### src/rtl/interrupt_arbiter.sv
// interrupt_arbiter: latches edge-triggered requests and grants one ISR at a time.
// Optional IRQ_ROUND_ROBIN_EN selects rotating priority instead of lowest-index.
module interrupt_arbiter #(
  parameter int          NUM_SRC    = 4,
  parameter logic [11:0] ISR_BASE   = 12'h200,
  parameter logic [11:0] ISR_STRIDE = 12'h020
) (
  input  logic               clk,
  input  logic               nrst,
  input  logic [NUM_SRC-1:0] irq_req,
  input  logic [NUM_SRC-1:0] irq_mask,
  input  logic               irq_en,
  input  logic               core_ready,
  input  logic               ret_isr,
  output logic               interrupt_signal,
  output logic [11:0]        isr_addr,
  output logic [2:0]         irq_id,
  output logic               busy,
  output logic [NUM_SRC-1:0] pending
);

  typedef enum logic [1:0] {
    IDLE,
    FIRE,
    SERVICE,
    COOLDOWN
  } state_t;

  state_t             state_q, state_d;
  logic [NUM_SRC-1:0] prev_q;
  logic [NUM_SRC-1:0] pend_q, pend_d;
  logic [NUM_SRC-1:0] rise, elig, clr;
  logic [2:0]         id_q, id_d, win;
  logic               found;
  logic               int_q, int_d;
`ifdef IRQ_ROUND_ROBIN_EN
  logic [2:0]         last_q, last_d;
`endif

  // Pending bits: new edges set, the granted source clears in FIRE; set wins.
  always_comb begin
    rise = irq_req & ~prev_q;
    elig = irq_en ? (pend_q & irq_mask) : '0;
    for (int i = 0; i < NUM_SRC; i++) begin
      clr[i] = (state_q == FIRE) && (id_q == 3'(i));
    end
    pend_d = (pend_q & ~clr) | rise;
  end

  // Winner search over the eligible vector.
  always_comb begin
    win   = '0;
    found = 1'b0;
`ifdef IRQ_ROUND_ROBIN_EN
    for (int k = 1; k <= NUM_SRC; k++) begin
      for (int i = 0; i < NUM_SRC; i++) begin
        if (!found && elig[i] &&
            ((int'(last_q) + k) % NUM_SRC) == i) begin
          found = 1'b1;
          win   = 3'(i);
        end
      end
    end
`else
    for (int i = 0; i < NUM_SRC; i++) begin
      if (!found && elig[i]) begin
        found = 1'b1;
        win   = 3'(i);
      end
    end
`endif
  end

  // Grant FSM: next state, latched id and request pulse.
  always_comb begin
    state_d = state_q;
    id_d    = id_q;
    int_d   = 1'b0;
`ifdef IRQ_ROUND_ROBIN_EN
    last_d  = last_q;
`endif
    unique case (state_q)
      IDLE: begin
        if (found && core_ready) begin
          id_d    = win;
          int_d   = 1'b1;
          state_d = FIRE;
`ifdef IRQ_ROUND_ROBIN_EN
          last_d  = win;
`endif
        end
      end
      FIRE:     state_d = SERVICE;
      SERVICE:  if (ret_isr) state_d = COOLDOWN;
      COOLDOWN: state_d = IDLE;
      default:  state_d = IDLE;
    endcase
  end

  // State and datapath registers with synchronous active-low reset.
  always_ff @(posedge clk) begin
    if (!nrst) begin
      state_q <= IDLE;
      prev_q  <= '0;
      pend_q  <= '0;
      id_q    <= '0;
      int_q   <= 1'b0;
`ifdef IRQ_ROUND_ROBIN_EN
      last_q  <= '0;
`endif
    end else begin
      state_q <= state_d;
      prev_q  <= irq_req;
      pend_q  <= pend_d;
      id_q    <= id_d;
      int_q   <= int_d;
`ifdef IRQ_ROUND_ROBIN_EN
      last_q  <= last_d;
`endif
    end
  end

  assign interrupt_signal = int_q;
  assign irq_id           = id_q;
  assign pending          = pend_q;
  assign busy             = (state_q != IDLE);
  assign isr_addr         = ISR_BASE + 12'(id_q) * ISR_STRIDE;

endmodule
### config.mk
export PLATFORM = asap7
export DESIGN_NAME = interrupt_arbiter
export DESIGN_NICKNAME = d
export VERILOG_FILES = /design/src/rtl/interrupt_arbiter.sv
export SDC_FILE = /design/constraint.sdc
export NUM_CORES = 1
export LEC_CHECK = 0
export BUFFER_PORTS_ARGS = -buffer_cell BUFx3_ASAP7_75t_R
export CAP_MARGIN = 30
export CELL_PAD_IN_SITES_DETAIL_PLACEMENT = 0
export CELL_PAD_IN_SITES_GLOBAL_PLACEMENT = 1
export CORE_ASPECT_RATIO = 1.4
export CORE_MARGIN = 2.5
export CORE_UTILIZATION = 36
export CORNER = BC
export CTS_CLUSTER_DIAMETER = 50
export DETAILED_ROUTE_END_ITERATION = 16
export PLACE_DENSITY_LB_ADDON = 0.1
export SLEW_MARGIN = 20
export SYNTH_ARGS = -nofsm -noshare
export SYNTH_HDL_FRONTEND = slang
export SYNTH_SLANG_ARGS = --single-unit
### constraint.sdc
# times in ps, capacitances in fF
create_clock -name clk -period 330 [get_ports clk]
set_input_delay 33 -clock clk [delete_from_list [all_inputs] [get_ports clk]]
set_output_delay 33 -clock clk [all_outputs]
set_load 2 [all_outputs]
After elaboration in Yosys (flattened, before gate mapping) --
Index checks and enable logic that the tools add are counted. Widths: inputs -> output; s select.
Word-level totals: bits in registers 14, output and inout bits 21, word-level logic and storage cells 49
Operators by class: add/subtract/negate cells 1, eq/ne operators 8, multiplexer cells 12, bitwise operators 6, reductions and logical operators 17
Operator list (number):
- $and 4x4->4 | 3
- $add 10x8->11 const A | 1
- $logic_and 1x1->1 | 8
- $not 4->4 | 2
- $pmux 2 s4 | 1
- $eq 3x2->1 const B | 2
- $mux 1 | 6
- $mux 3 | 2
- $reduce_and 2->1 | 3
- $eq 2x2->1 const B | 2
- $mux 2 | 2
- $mux 4 | 1
- $ne 2x2->1 const B | 2
- $or 4x4->4 | 1
- $eq 3x1->1 const B | 1
- $logic_not 1->1 | 3
- $logic_not 3->1 | 1
- $eq 2x1->1 const B | 1
- $logic_not 2->1 | 1
- $reduce_bool 2->1 | 1

Logic depth before layout (Yosys ltp) --
Gate-level depths: netlist of run 1.
depth after elaboration 15, mapped depth 5, gate-level depth less buffers 5

Least setup slack after synthesis of run 1 --
OpenSTA, ideal clock, no wires.
path type flip-flop to flip-flop, start point register state_q[0], end point register id_q[0] (netlist: irq_id[0]), setup time 15.1 ps, arrival 136.5 ps, slack 178.4 ps, cell stages (with the launch flop) 6, buffers on the path 1, clock period less this slack 151.6 ps, path through DFFHQNx1 BUFx6f AND4x1 OA21x2 AND4x1 OA21x2
On the way: cells in the longest elaborated chain, start to end 2
Ends and longest elaborated chain:
- start, declared | line 29 | state_t state_q, state_d;
- start signal, assigned | line 112 | state_q <= state_d;
- $logic_not 2->1 | line 82 | unique case (state_q)
- $reduce_and 2->1 (no line)
- end signal, assigned | line 115 | id_q <= id_d;
- end, declared | line 33 | logic [2:0] id_q, id_d, win;
Every way passes these cells. A chain may end at the register's enable or synchronous reset.

Final worst setup path of run 1 --
Same ends and word-level chain as after synthesis.

==> results of run 1 <==
-- sequential cells by signal, indices dropped and copies added, names as in the netlist --
signal	count
prev_q	4
irq_id	2
interrupt_signal	1
state_q	2
pending	4
-- final timing paths --
check	slack (ps)	endpoint	cells past startpoint	from
min	12	prev_q[2]	2	irq_req[2]
min reg2reg	48	pending[0]	2	prev_q[0]
max	172	irq_id[0]	4	state_q[0]
max reg2reg	172	irq_id[0]	4	state_q[0]
-- metal layers --
| metal | global-route usage [%] | up-vias | share of wire, % |
|---|---|---|---|
| M2 | 4.72 | 299 | 35 |
| M5 | 1.43 | 0 | 5.1 |
| M6 | 0 | 0 | 0 |
| M7 | 0 | - | 0 |
| M1 | - | 255 | - |
| M4 | 3.14 | 15 | 20 |
| M3 | 4.25 | 45 | 39 |
-- cells by family after synthesis --
logic type / after synthesis / share of synthesized area, %
AND/OR/NAND/NOR: 23 / 23.4
buffers and inverters: 23 / 17.0
flip-flops: 13 / 42.2
AO/OA/AOI/OAI: 11 / 14.6
other: 2 / 0.974
XOR/XNOR: 1 / 1.79
-- where the power goes --
group          switching [mW]  internal, mW
Combinational          0.0121        0.0138
Sequential            0.00190        0.0627
Clock                  0.0194        0.0161
-- stage by stage --
step                total power, mW  instance area [um^2]  util (%)
global route                  0.130                  11.6      49.4
floorplan                    0.0862                  9.37         -
detailed placement           0.0927                  11.4      48.2
finish                        0.126                  11.6      49.4
CTS                           0.127                  11.6      49.4
global placement             0.0926                  11.4      48.2
-- synthesized netlist by cell type --
master | count | area share, %
INVx1 | 7 | 3.4
AO32x1 | 1 | 1.3
XOR2x2 | 1 | 1.8
AND2x2 | 10 | 9.7
AND3x1 | 2 | 1.9
INVx2 | 1 | 0.65
AO21x1 | 1 | 0.97
NAND2x1 | 4 | 3.9
OA21x2 | 3 | 3.4
AO22x1 | 5 | 7.3
TIELOx1 | 1 | 0.49
AND4x1 | 2 | 2.3
NOR2x1 | 1 | 0.97
BUFx6f | 1 | 1.6
AO22x2 | 1 | 1.6
OR4x1 | 4 | 4.5
BUFx2 | 14 | 11
DFFHQNx1 | 13 | 42
TIEHIx1 | 1 | 0.49
-- critical path: cells and delay by family, from the launching register on --
| kind | cells | cell delay, ps |
|---|---|---|
| DFF | 1 | 57 |
| and+or+nand+nor | 2 | 57 |
| AOI/OAI and AO/OA | 2 | 38 |
-- final cells by class --
cell class                 count  area, um^2  share of cell area (%)
sequential                    13        3.79                    32.5
tie                           11       0.481                    4.13
tap                           42        1.22                    10.5
inverter                       8       0.365                    3.13
multi-input combinational     35        3.57                    30.7
clock buffer                   4       0.292                    2.50
timing repair buffer          22        1.92                    16.5
==> impl_metrics.yaml, run 1 <==
place:
  placed_wire_length_estimate_um: 190
  dp.cells: 131
  dp_worst_setup_slack_ps: 167
  numPortBuffers: 22
  finalWeightedCongestion: 0.467
clock_tree:
  clkTransAtPathRegs_ps: 18
  htree_levels: 1
  cts_tree: "built"
  clkLatencyLatePin_ps: 30
  cts_root_buf: "BUFx2"
  setup_buffers_after_cts: 0
  clock_buffers_created_by_tritoncts: 3
  post_cts_hold_buffer_count: 0
  post_cts_resized: 0
  cts-root-to-sink-buffers: 2
  clkSinkCount: 13
logic_synthesis:
  synth_cell_types: 19
  synthesis.area_per_instance_um2: 0.123
  synthesis.instances: 73
  ys_seq_area_share_pct: 42.2
  yosys_warnings: 1
  yosys_register_bits: 13
  syn_area_um2: 8.98
floorplan:
  die_y_um: 10.9
  die_width_um: 9.22
  dieArea_um2: 101
  area_inside_the_core_boundary_um2: 23.6
  start_util_pct: 38.1
  num_io_pins: 34
  std_cell_rows: 21
timing:
  total_negative_slack_ps: 0
  period_utilization_pct: 48.0
  rsz0062_at_grt: "no"
  actual_slew_at_the_worst_max_slew_pin_ps: 47.6
  fin_worst_skew_ps: 1.90
  holdWs_ps: 12.2
  slew_headroom_pct: 85.1
  maxClockFrequency_ghz: 6.32
  fin_crit_ps: 158
  slew_viol_final: 0
  timing.final.hold_violations: 0
  report.final.setup_viol: 0
  postLayoutSetupSlackWorst_ps: 172
layout:
  post_synthesis_to_final_layout_area_growth_pct: 29.7
  layout_common_cells: "22 x BUFx3, 13 x DFFHQNx1, 10 x AND2x2, 10 x TIELOx1, 7 x INVx1"
  nets_finish: 107
  number_of_non_filler_instances_in_the_completed_layout: 135
  share_of_cells_above_drive_strength_1_pct: 45.2
  insertedDiodeCount: 0
  mostFrequentLayoutCell: "BUFx3"
  fillerInstances: 136
worst_setup_path:
  cell_chain_critical_path: "AND4x1, OA21x2, AND4x1, OA21x2"
  critical_path.max_stage_delay_ps: 57
  timing.critical_path.from_type: "flop"
  endpoint_kind: "flop"
  arrival_ps: 183
  cp_max_fo: 8
  worst-setup-path-type: "reg -> reg"
  required_ps: 355
  cp_slowest_cell: "DFFHQNx1"
drt:
  avgRoutedWirePerCell_um: 1.61
  wl_um: 217
  routed_length_on_m2_um: 77
  drt-initial-drc-count: 11
  antenna_left: 0
  drt_drc_violations_left: 0
  firstDrtPassIters: 2
  num_vias: 614
  m4WireLength_um: 43
  vias_per_cell: 4.55
  routed-wl-m3_um: 85
power_and_ir_drop:
  cellLeakagePower_nw: 6.59
  vdd_drop_max_uv: 2620
  powerDensity_nw_per_um2: 10800
status:
  outcome: "finished, final reports clean"
global_routing:
  largest_net_degree_at_the_start_of_global_routing: 14
  grt_util_all_layers_pct: 2.69
  grt_first_pass_wirelength_um: 334
  grt_pass1_vias: 645
  globalRouteOverflowTotal: 0
run:
  maxCapViolations: 0
hold_path:
  holdCritPathClass: "in -> reg"
Note: power is estimated with default switching activity, not from simulation.
==> run 2, diff against run 1 <==
--- a/config.mk
+++ b/config.mk
@@ -11,7 +11,7 @@
 export CELL_PAD_IN_SITES_GLOBAL_PLACEMENT = 1
 export CORE_ASPECT_RATIO = 1.4
 export CORE_MARGIN = 2.5
-export CORE_UTILIZATION = 36
+export CORE_UTILIZATION = 33
 export CORNER = BC
 export CTS_CLUSTER_DIAMETER = 50
 export DETAILED_ROUTE_END_ITERATION = 16
==> constraint.sdc (replaced) <==
# times in ps, capacitances in fF
create_clock -name clk -period 160 [get_ports clk]
set_input_delay 16 -clock clk [delete_from_list [all_inputs] [get_ports clk]]
set_output_delay 16 -clock clk [all_outputs]
set_load 2 [all_outputs]
==> run 2 against run 1 <==
Die area rose by 4.5%. Cell area rose by 4.5%. Clock skew down 0.40 ps. Sequential power rose by 100%. Register-to-register slack worse by 150 ps. Global-route usage is 0.059 points lower. Combinational power increased by 130%. Non-clock buffer count grew 6. Highest routed layer unchanged. Setup slack worse by 150 ps.
==> impl_metrics.yaml, run 2 (synthesis results as in run 1) <==
status:
  outcome: "finished, final reports clean"
drt:
  wl_um: 218
  firstDrtPassIters: 3
  drt-initial-drc-count: 11
  drt_drc_violations_left: 0
  routed-wl-m3_um: 95
  antenna_left: 0
  vias_per_cell: 4.36
  avgRoutedWirePerCell_um: 1.52
  m4WireLength_um: 29
  num_vias: 623
  routed_length_on_m2_um: 68
floorplan:
  die_y_um: 11.2
  die_width_um: 9.41
  dieArea_um2: 105
  std_cell_rows: 22
  num_io_pins: 34
  area_inside_the_core_boundary_um2: 25.7
  start_util_pct: 35.0
power_and_ir_drop:
  p_sw_share_pct: 26.1
  vdd_drop_max_uv: 5810
  p_seq_share_pct: 50.3
  power.switching_uw: 68.6
  clockPowerShare_pct: 27.4
  powerDensity_nw_per_um2: 21600
  comb_power_share_pct: 22.3
  cell_internal_pwr_uw: 194
  cellLeakagePower_nw: 7.04
global_routing:
  largest_net_degree_at_the_start_of_global_routing: 14
  globalRouteOverflowTotal: 0
  grt_first_pass_wirelength_um: 334
  grt_util_all_layers_pct: 2.63
  grt_pass1_vias: 668
worst_setup_path:
  worst-setup-path-type: "reg -> reg"
  cp_max_fo: 4
  required_ps: 184
  timing.critical_path.from_type: "flop"
  arrival_ps: 161
  worst_r2r_src: "pending[2]"
  worst_reg2reg_endpoint: "irq_id[0]"
  r2r_slack_ps: 23
  r2r.worst_path.cells: 5
  endpoint_kind: "flop"
clock_tree:
  setup_buffers_after_cts: 0
  clkTransAtPathRegs_ps: 17
  cts-root-to-sink-buffers: 2
  clkSinkCount: 13
  htree_levels: 1
  cts_tree: "built"
  clock_buffers_created_by_tritoncts: 3
  cts_root_buf: "BUFx2"
  clkLatencyLatePin_ps: 30
layout:
  post_synthesis_to_final_layout_area_growth_pct: 35.6
  design_area_um2: 12.2
  insertedDiodeCount: 0
  nets_finish: 113
  number_of_non_filler_instances_in_the_completed_layout: 143
  mostFrequentLayoutCell: "BUFx3"
  layout_common_cells: "24 x BUFx3, 13 x DFFHQNx1, 10 x AND2x2, 10 x TIELOx1, 8 x BUFx2"
  share_of_cells_above_drive_strength_1_pct: 48.5
  fillerInstances: 175
hold_path:
  hold_path_depth: 2
  hp-start: "nrst"
  min_to: "irq_id[1]"
  holdCritPathClass: "in -> reg"
timing:
  slew_viol_final: 0
  fin_worst_skew_ps: 1.50
  slew_headroom_pct: 90.5
  report.final.setup_viol: 0
  maxClockFrequency_ghz: 7.29
  total_negative_slack_ps: 0
  timing.final.hold_violations: 0
  actual_slew_at_the_worst_max_slew_pin_ps: 30.4
  rsz0062_at_grt: "no"
  fin_crit_ps: 137
  holdWs_ps: 2.89
  period_utilization_pct: 85.7
place:
  finalWeightedCongestion: 0.468
  placed_wire_length_estimate_um: 192
  dp.cells: 135
  numPortBuffers: 22
  placedInstanceArea_um2: 11.6
run:
  maxCapViolations: 0
run 2: critical path, cell delays in order, from the launching register on:
cell and delay, ps:
DFFHQNx1 36, INVx1 14, AO22x1 21, OA21x2 21, AND4x1 22, OA21x2 16
run 2: layer usage:
layer	GRT usage [%]	up-vias	share of wire, %
M3	4.83	42	44
M5	2.22	0	11
M7	0	-	0
M2	3.83	290	31
M1	-	267	-
M4	2.24	24	13
M6	0	0	0
run 2: metrics by stage:
step,power [mW],util [%],setup WS [ps]
after CTS,0.265,47.4,22.0
final,0.263,47.4,22.8
after detailed placement,0.193,45.2,19.1
after floorplan,0.178,-,8.43
after global routing,0.272,47.4,18.4
after global placement,0.193,45.2,19.9
run 2: power by group through the flow:
stage          logic, mW  clock network [mW]  registers (mW)
2_1_floorplan     0.0415                   0           0.136
3_3_place_gp      0.0565                   0           0.136
3_5_place_dp      0.0566                   0           0.136
4_1_cts           0.0589              0.0739           0.132
5_1_grt           0.0620              0.0780           0.132
6_report          0.0586              0.0721           0.132
run 2: worst max-delay path by stage:
stage / startpoint / to / slack [ps] / depth (start not counted)
final: pending[2] / irq_id[0] / 23 / 5
after global routing: pending[2] / irq_id[0] / 18 / 5
after CTS: state_q[1] / irq_id[0] / 22 / 4
after detailed placement: state_q[1] / irq_id[0] / 19 / 4
after global placement: pending[2] / irq_id[0] / 20 / 5
after floorplan: state_q[0] / irq_id[0] / 8 / 5
run 2: timing repair:
action	CTS	global route
resized for setup	0	0
hold buffers	4	0
endpoints found under the hold margin	4	0
run 2: final cells by class:
cell class | instances | area (um^2) | area share (%)
clock buffer | 4 | 0.292 | 2.40
inverter | 8 | 0.365 | 2.99
multi-input combinational | 35 | 3.57 | 29.3
sequential | 13 | 3.79 | 31.1
tap | 44 | 1.28 | 10.5
tie | 11 | 0.481 | 3.95
timing repair buffer | 28 | 2.39 | 19.6
==> run 3, diff against run 2 <==
--- a/config.mk
+++ b/config.mk
@@ -15,7 +15,7 @@
 export CORNER = BC
 export CTS_CLUSTER_DIAMETER = 50
 export DETAILED_ROUTE_END_ITERATION = 16
-export PLACE_DENSITY_LB_ADDON = 0.1
+export PLACE_DENSITY = 0.86
 export SLEW_MARGIN = 20
 export SYNTH_ARGS = -nofsm -noshare
 export SYNTH_HDL_FRONTEND = slang
==> run 3 against run 2 <==
Worst hold slack got worse by 0.34 ps. Critical path depth fell by 1. Wire length down 0.92%. Cell area stayed put. Clock-buffer cell count is the same. Sequential cell count is the same. Largest cell class unchanged. Largest power group unchanged.
==> impl_metrics.yaml, run 3 (synthesis results as in run 1) <==
floorplan:
  die_y_um: 11.2
  start_util_pct: 35.0
  dieArea_um2: 105
  area_inside_the_core_boundary_um2: 25.7
  die_width_um: 9.41
  std_cell_rows: 22
  num_io_pins: 34
layout:
  layout_common_cells: "24 x BUFx3, 13 x DFFHQNx1, 10 x AND2x2, 10 x TIELOx1, 8 x BUFx2"
  insertedDiodeCount: 0
  share_of_cells_above_drive_strength_1_pct: 48.5
  post_synthesis_to_final_layout_area_growth_pct: 35.6
  design_area_um2: 12.2
  nets_finish: 113
  mostFrequentLayoutCell: "BUFx3"
clock_tree:
  clkTransAtPathRegs_ps: 17
  clkSinkCount: 13
  cts_tree: "built"
  clkLatencyLatePin_ps: 30
  clock_buffers_created_by_tritoncts: 3
  post_cts_hold_buffer_count: 4
  post_cts_resized: 0
  htree_levels: 1
  cts-root-to-sink-buffers: 2
  setup_buffers_after_cts: 0
  cts_root_buf: "BUFx2"
worst_setup_path:
  endpoint_kind: "flop"
  arrival_ps: 162
  required_ps: 184
  critical_path_buf_inv_count: 0
  cp_slowest_cell: "DFFHQNx1"
  critical-path-top-delay-family: "simple AND/OR/NAND/NOR gates"
  timing.critical_path.from_type: "flop"
  cp_max_fo: 4
  critical_path.max_stage_delay_ps: 41
  cell_chain_critical_path: "AND4x1, OA21x2, AND4x1, OA21x2"
  worst-setup-path-type: "reg -> reg"
place:
  numPortBuffers: 22
  finalWeightedCongestion: 0.475
  placedInstanceArea_um2: 11.6
  placed_wire_length_estimate_um: 189
timing:
  timing.final.hold_violations: 0
  slew_headroom_pct: 89.9
  slew_viol_final: 0
  rsz0062_at_grt: "no"
  period_utilization_pct: 86.3
  fin_worst_skew_ps: 1.76
  total_negative_slack_ps: 0
  fin_crit_ps: 138
  actual_slew_at_the_worst_max_slew_pin_ps: 32.3
  maxClockFrequency_ghz: 7.24
  report.final.setup_viol: 0
global_routing:
  grt_util_all_layers_pct: 2.57
  grt_pass1_vias: 660
  grt_first_pass_wirelength_um: 334
  globalRouteOverflowTotal: 0
  largest_net_degree_at_the_start_of_global_routing: 14
power_and_ir_drop:
  power.switching_uw: 69.9
  cell_internal_pwr_uw: 194
  comb_power_share_pct: 22.2
  clockPowerShare_pct: 27.8
  p_sw_share_pct: 26.5
  cellLeakagePower_nw: 7.04
  powerDensity_nw_per_um2: 21700
  p_seq_share_pct: 50.0
  vdd_drop_max_uv: 7330
drt:
  drt_drc_violations_left: 0
  drt-initial-drc-count: 11
  antenna_left: 0
  avgRoutedWirePerCell_um: 1.51
  num_vias: 655
  wl_um: 216
  routed_length_on_m2_um: 72
  firstDrtPassIters: 2
  vias_per_cell: 4.58
  m4WireLength_um: 38
  routed-wl-m3_um: 91
hold_path:
  holdCritPathClass: "in -> reg"
run:
  maxCapViolations: 0
status:
  outcome: "finished, final reports clean"
==> run 3: cell counts in the layout (fill, tap and decap cells not counted) <==
Identical to the previous run, type by type.
==> run 3: area by class of cell <==
class	instances	area (um^2)
Timing Repair Buffer	28	2.39
Fill cell	147	13.5
Clock buffer	4	0.292
Multi-Input combinational cell	35	3.57
Inverter	8	0.365
Sequential cell	13	3.79
Tap cell	44	1.28
Tie cell	11	0.481
==> run 3: path summary, 6_finish.rpt <==
| check | from | to | slack (ps) | depth (start not counted) |
|---|---|---|---|---|
| setup reg to reg | state_q[0] | irq_id[0] | 22 | 4 |
| hold reg to reg | prev_q[3] | pending[3] | 48 | 2 |
| setup / recovery | state_q[0] | irq_id[0] | 22 | 4 |
| hold / removal | nrst | irq_id[1] | 3 | 2 |
==> run 3: layer usage <==
metal / GRT usage, % / part of all wire [%] / up-vias
M1: - / - / 267
M2: 4.36 / 33 / 318
M3: 4.43 / 42 / 49
M4: 2.78 / 18 / 21
M5: 1.24 / 6.5 / 0
M6: 0 / 0 / 0
M7: 0 / 0 / -
==> run 3: through the flow <==
step	cells	hold WS (ps)	setup slack [ps]	total power [mW]	util [%]
final	143	2.55	21.9	0.264	47.4
after global placement	135	29.9	18.7	0.192	45.2
after detailed placement	135	30.1	18.3	0.193	45.2
after CTS	143	2.73	22.0	0.264	47.4
after global routing	143	3.16	17.7	0.271	47.4
after floorplan	82	15.5	8.43	0.178	-
==> run 3: power by group through the flow <==
stage               Clock (mW)  Sequential (mW)  Combinational, mW
CTS                     0.0736            0.132             0.0589
global placement             0            0.136             0.0562
global route            0.0770            0.132             0.0624
detailed placement           0            0.136             0.0564
finish                  0.0734            0.132             0.0586
floorplan                    0            0.136             0.0415
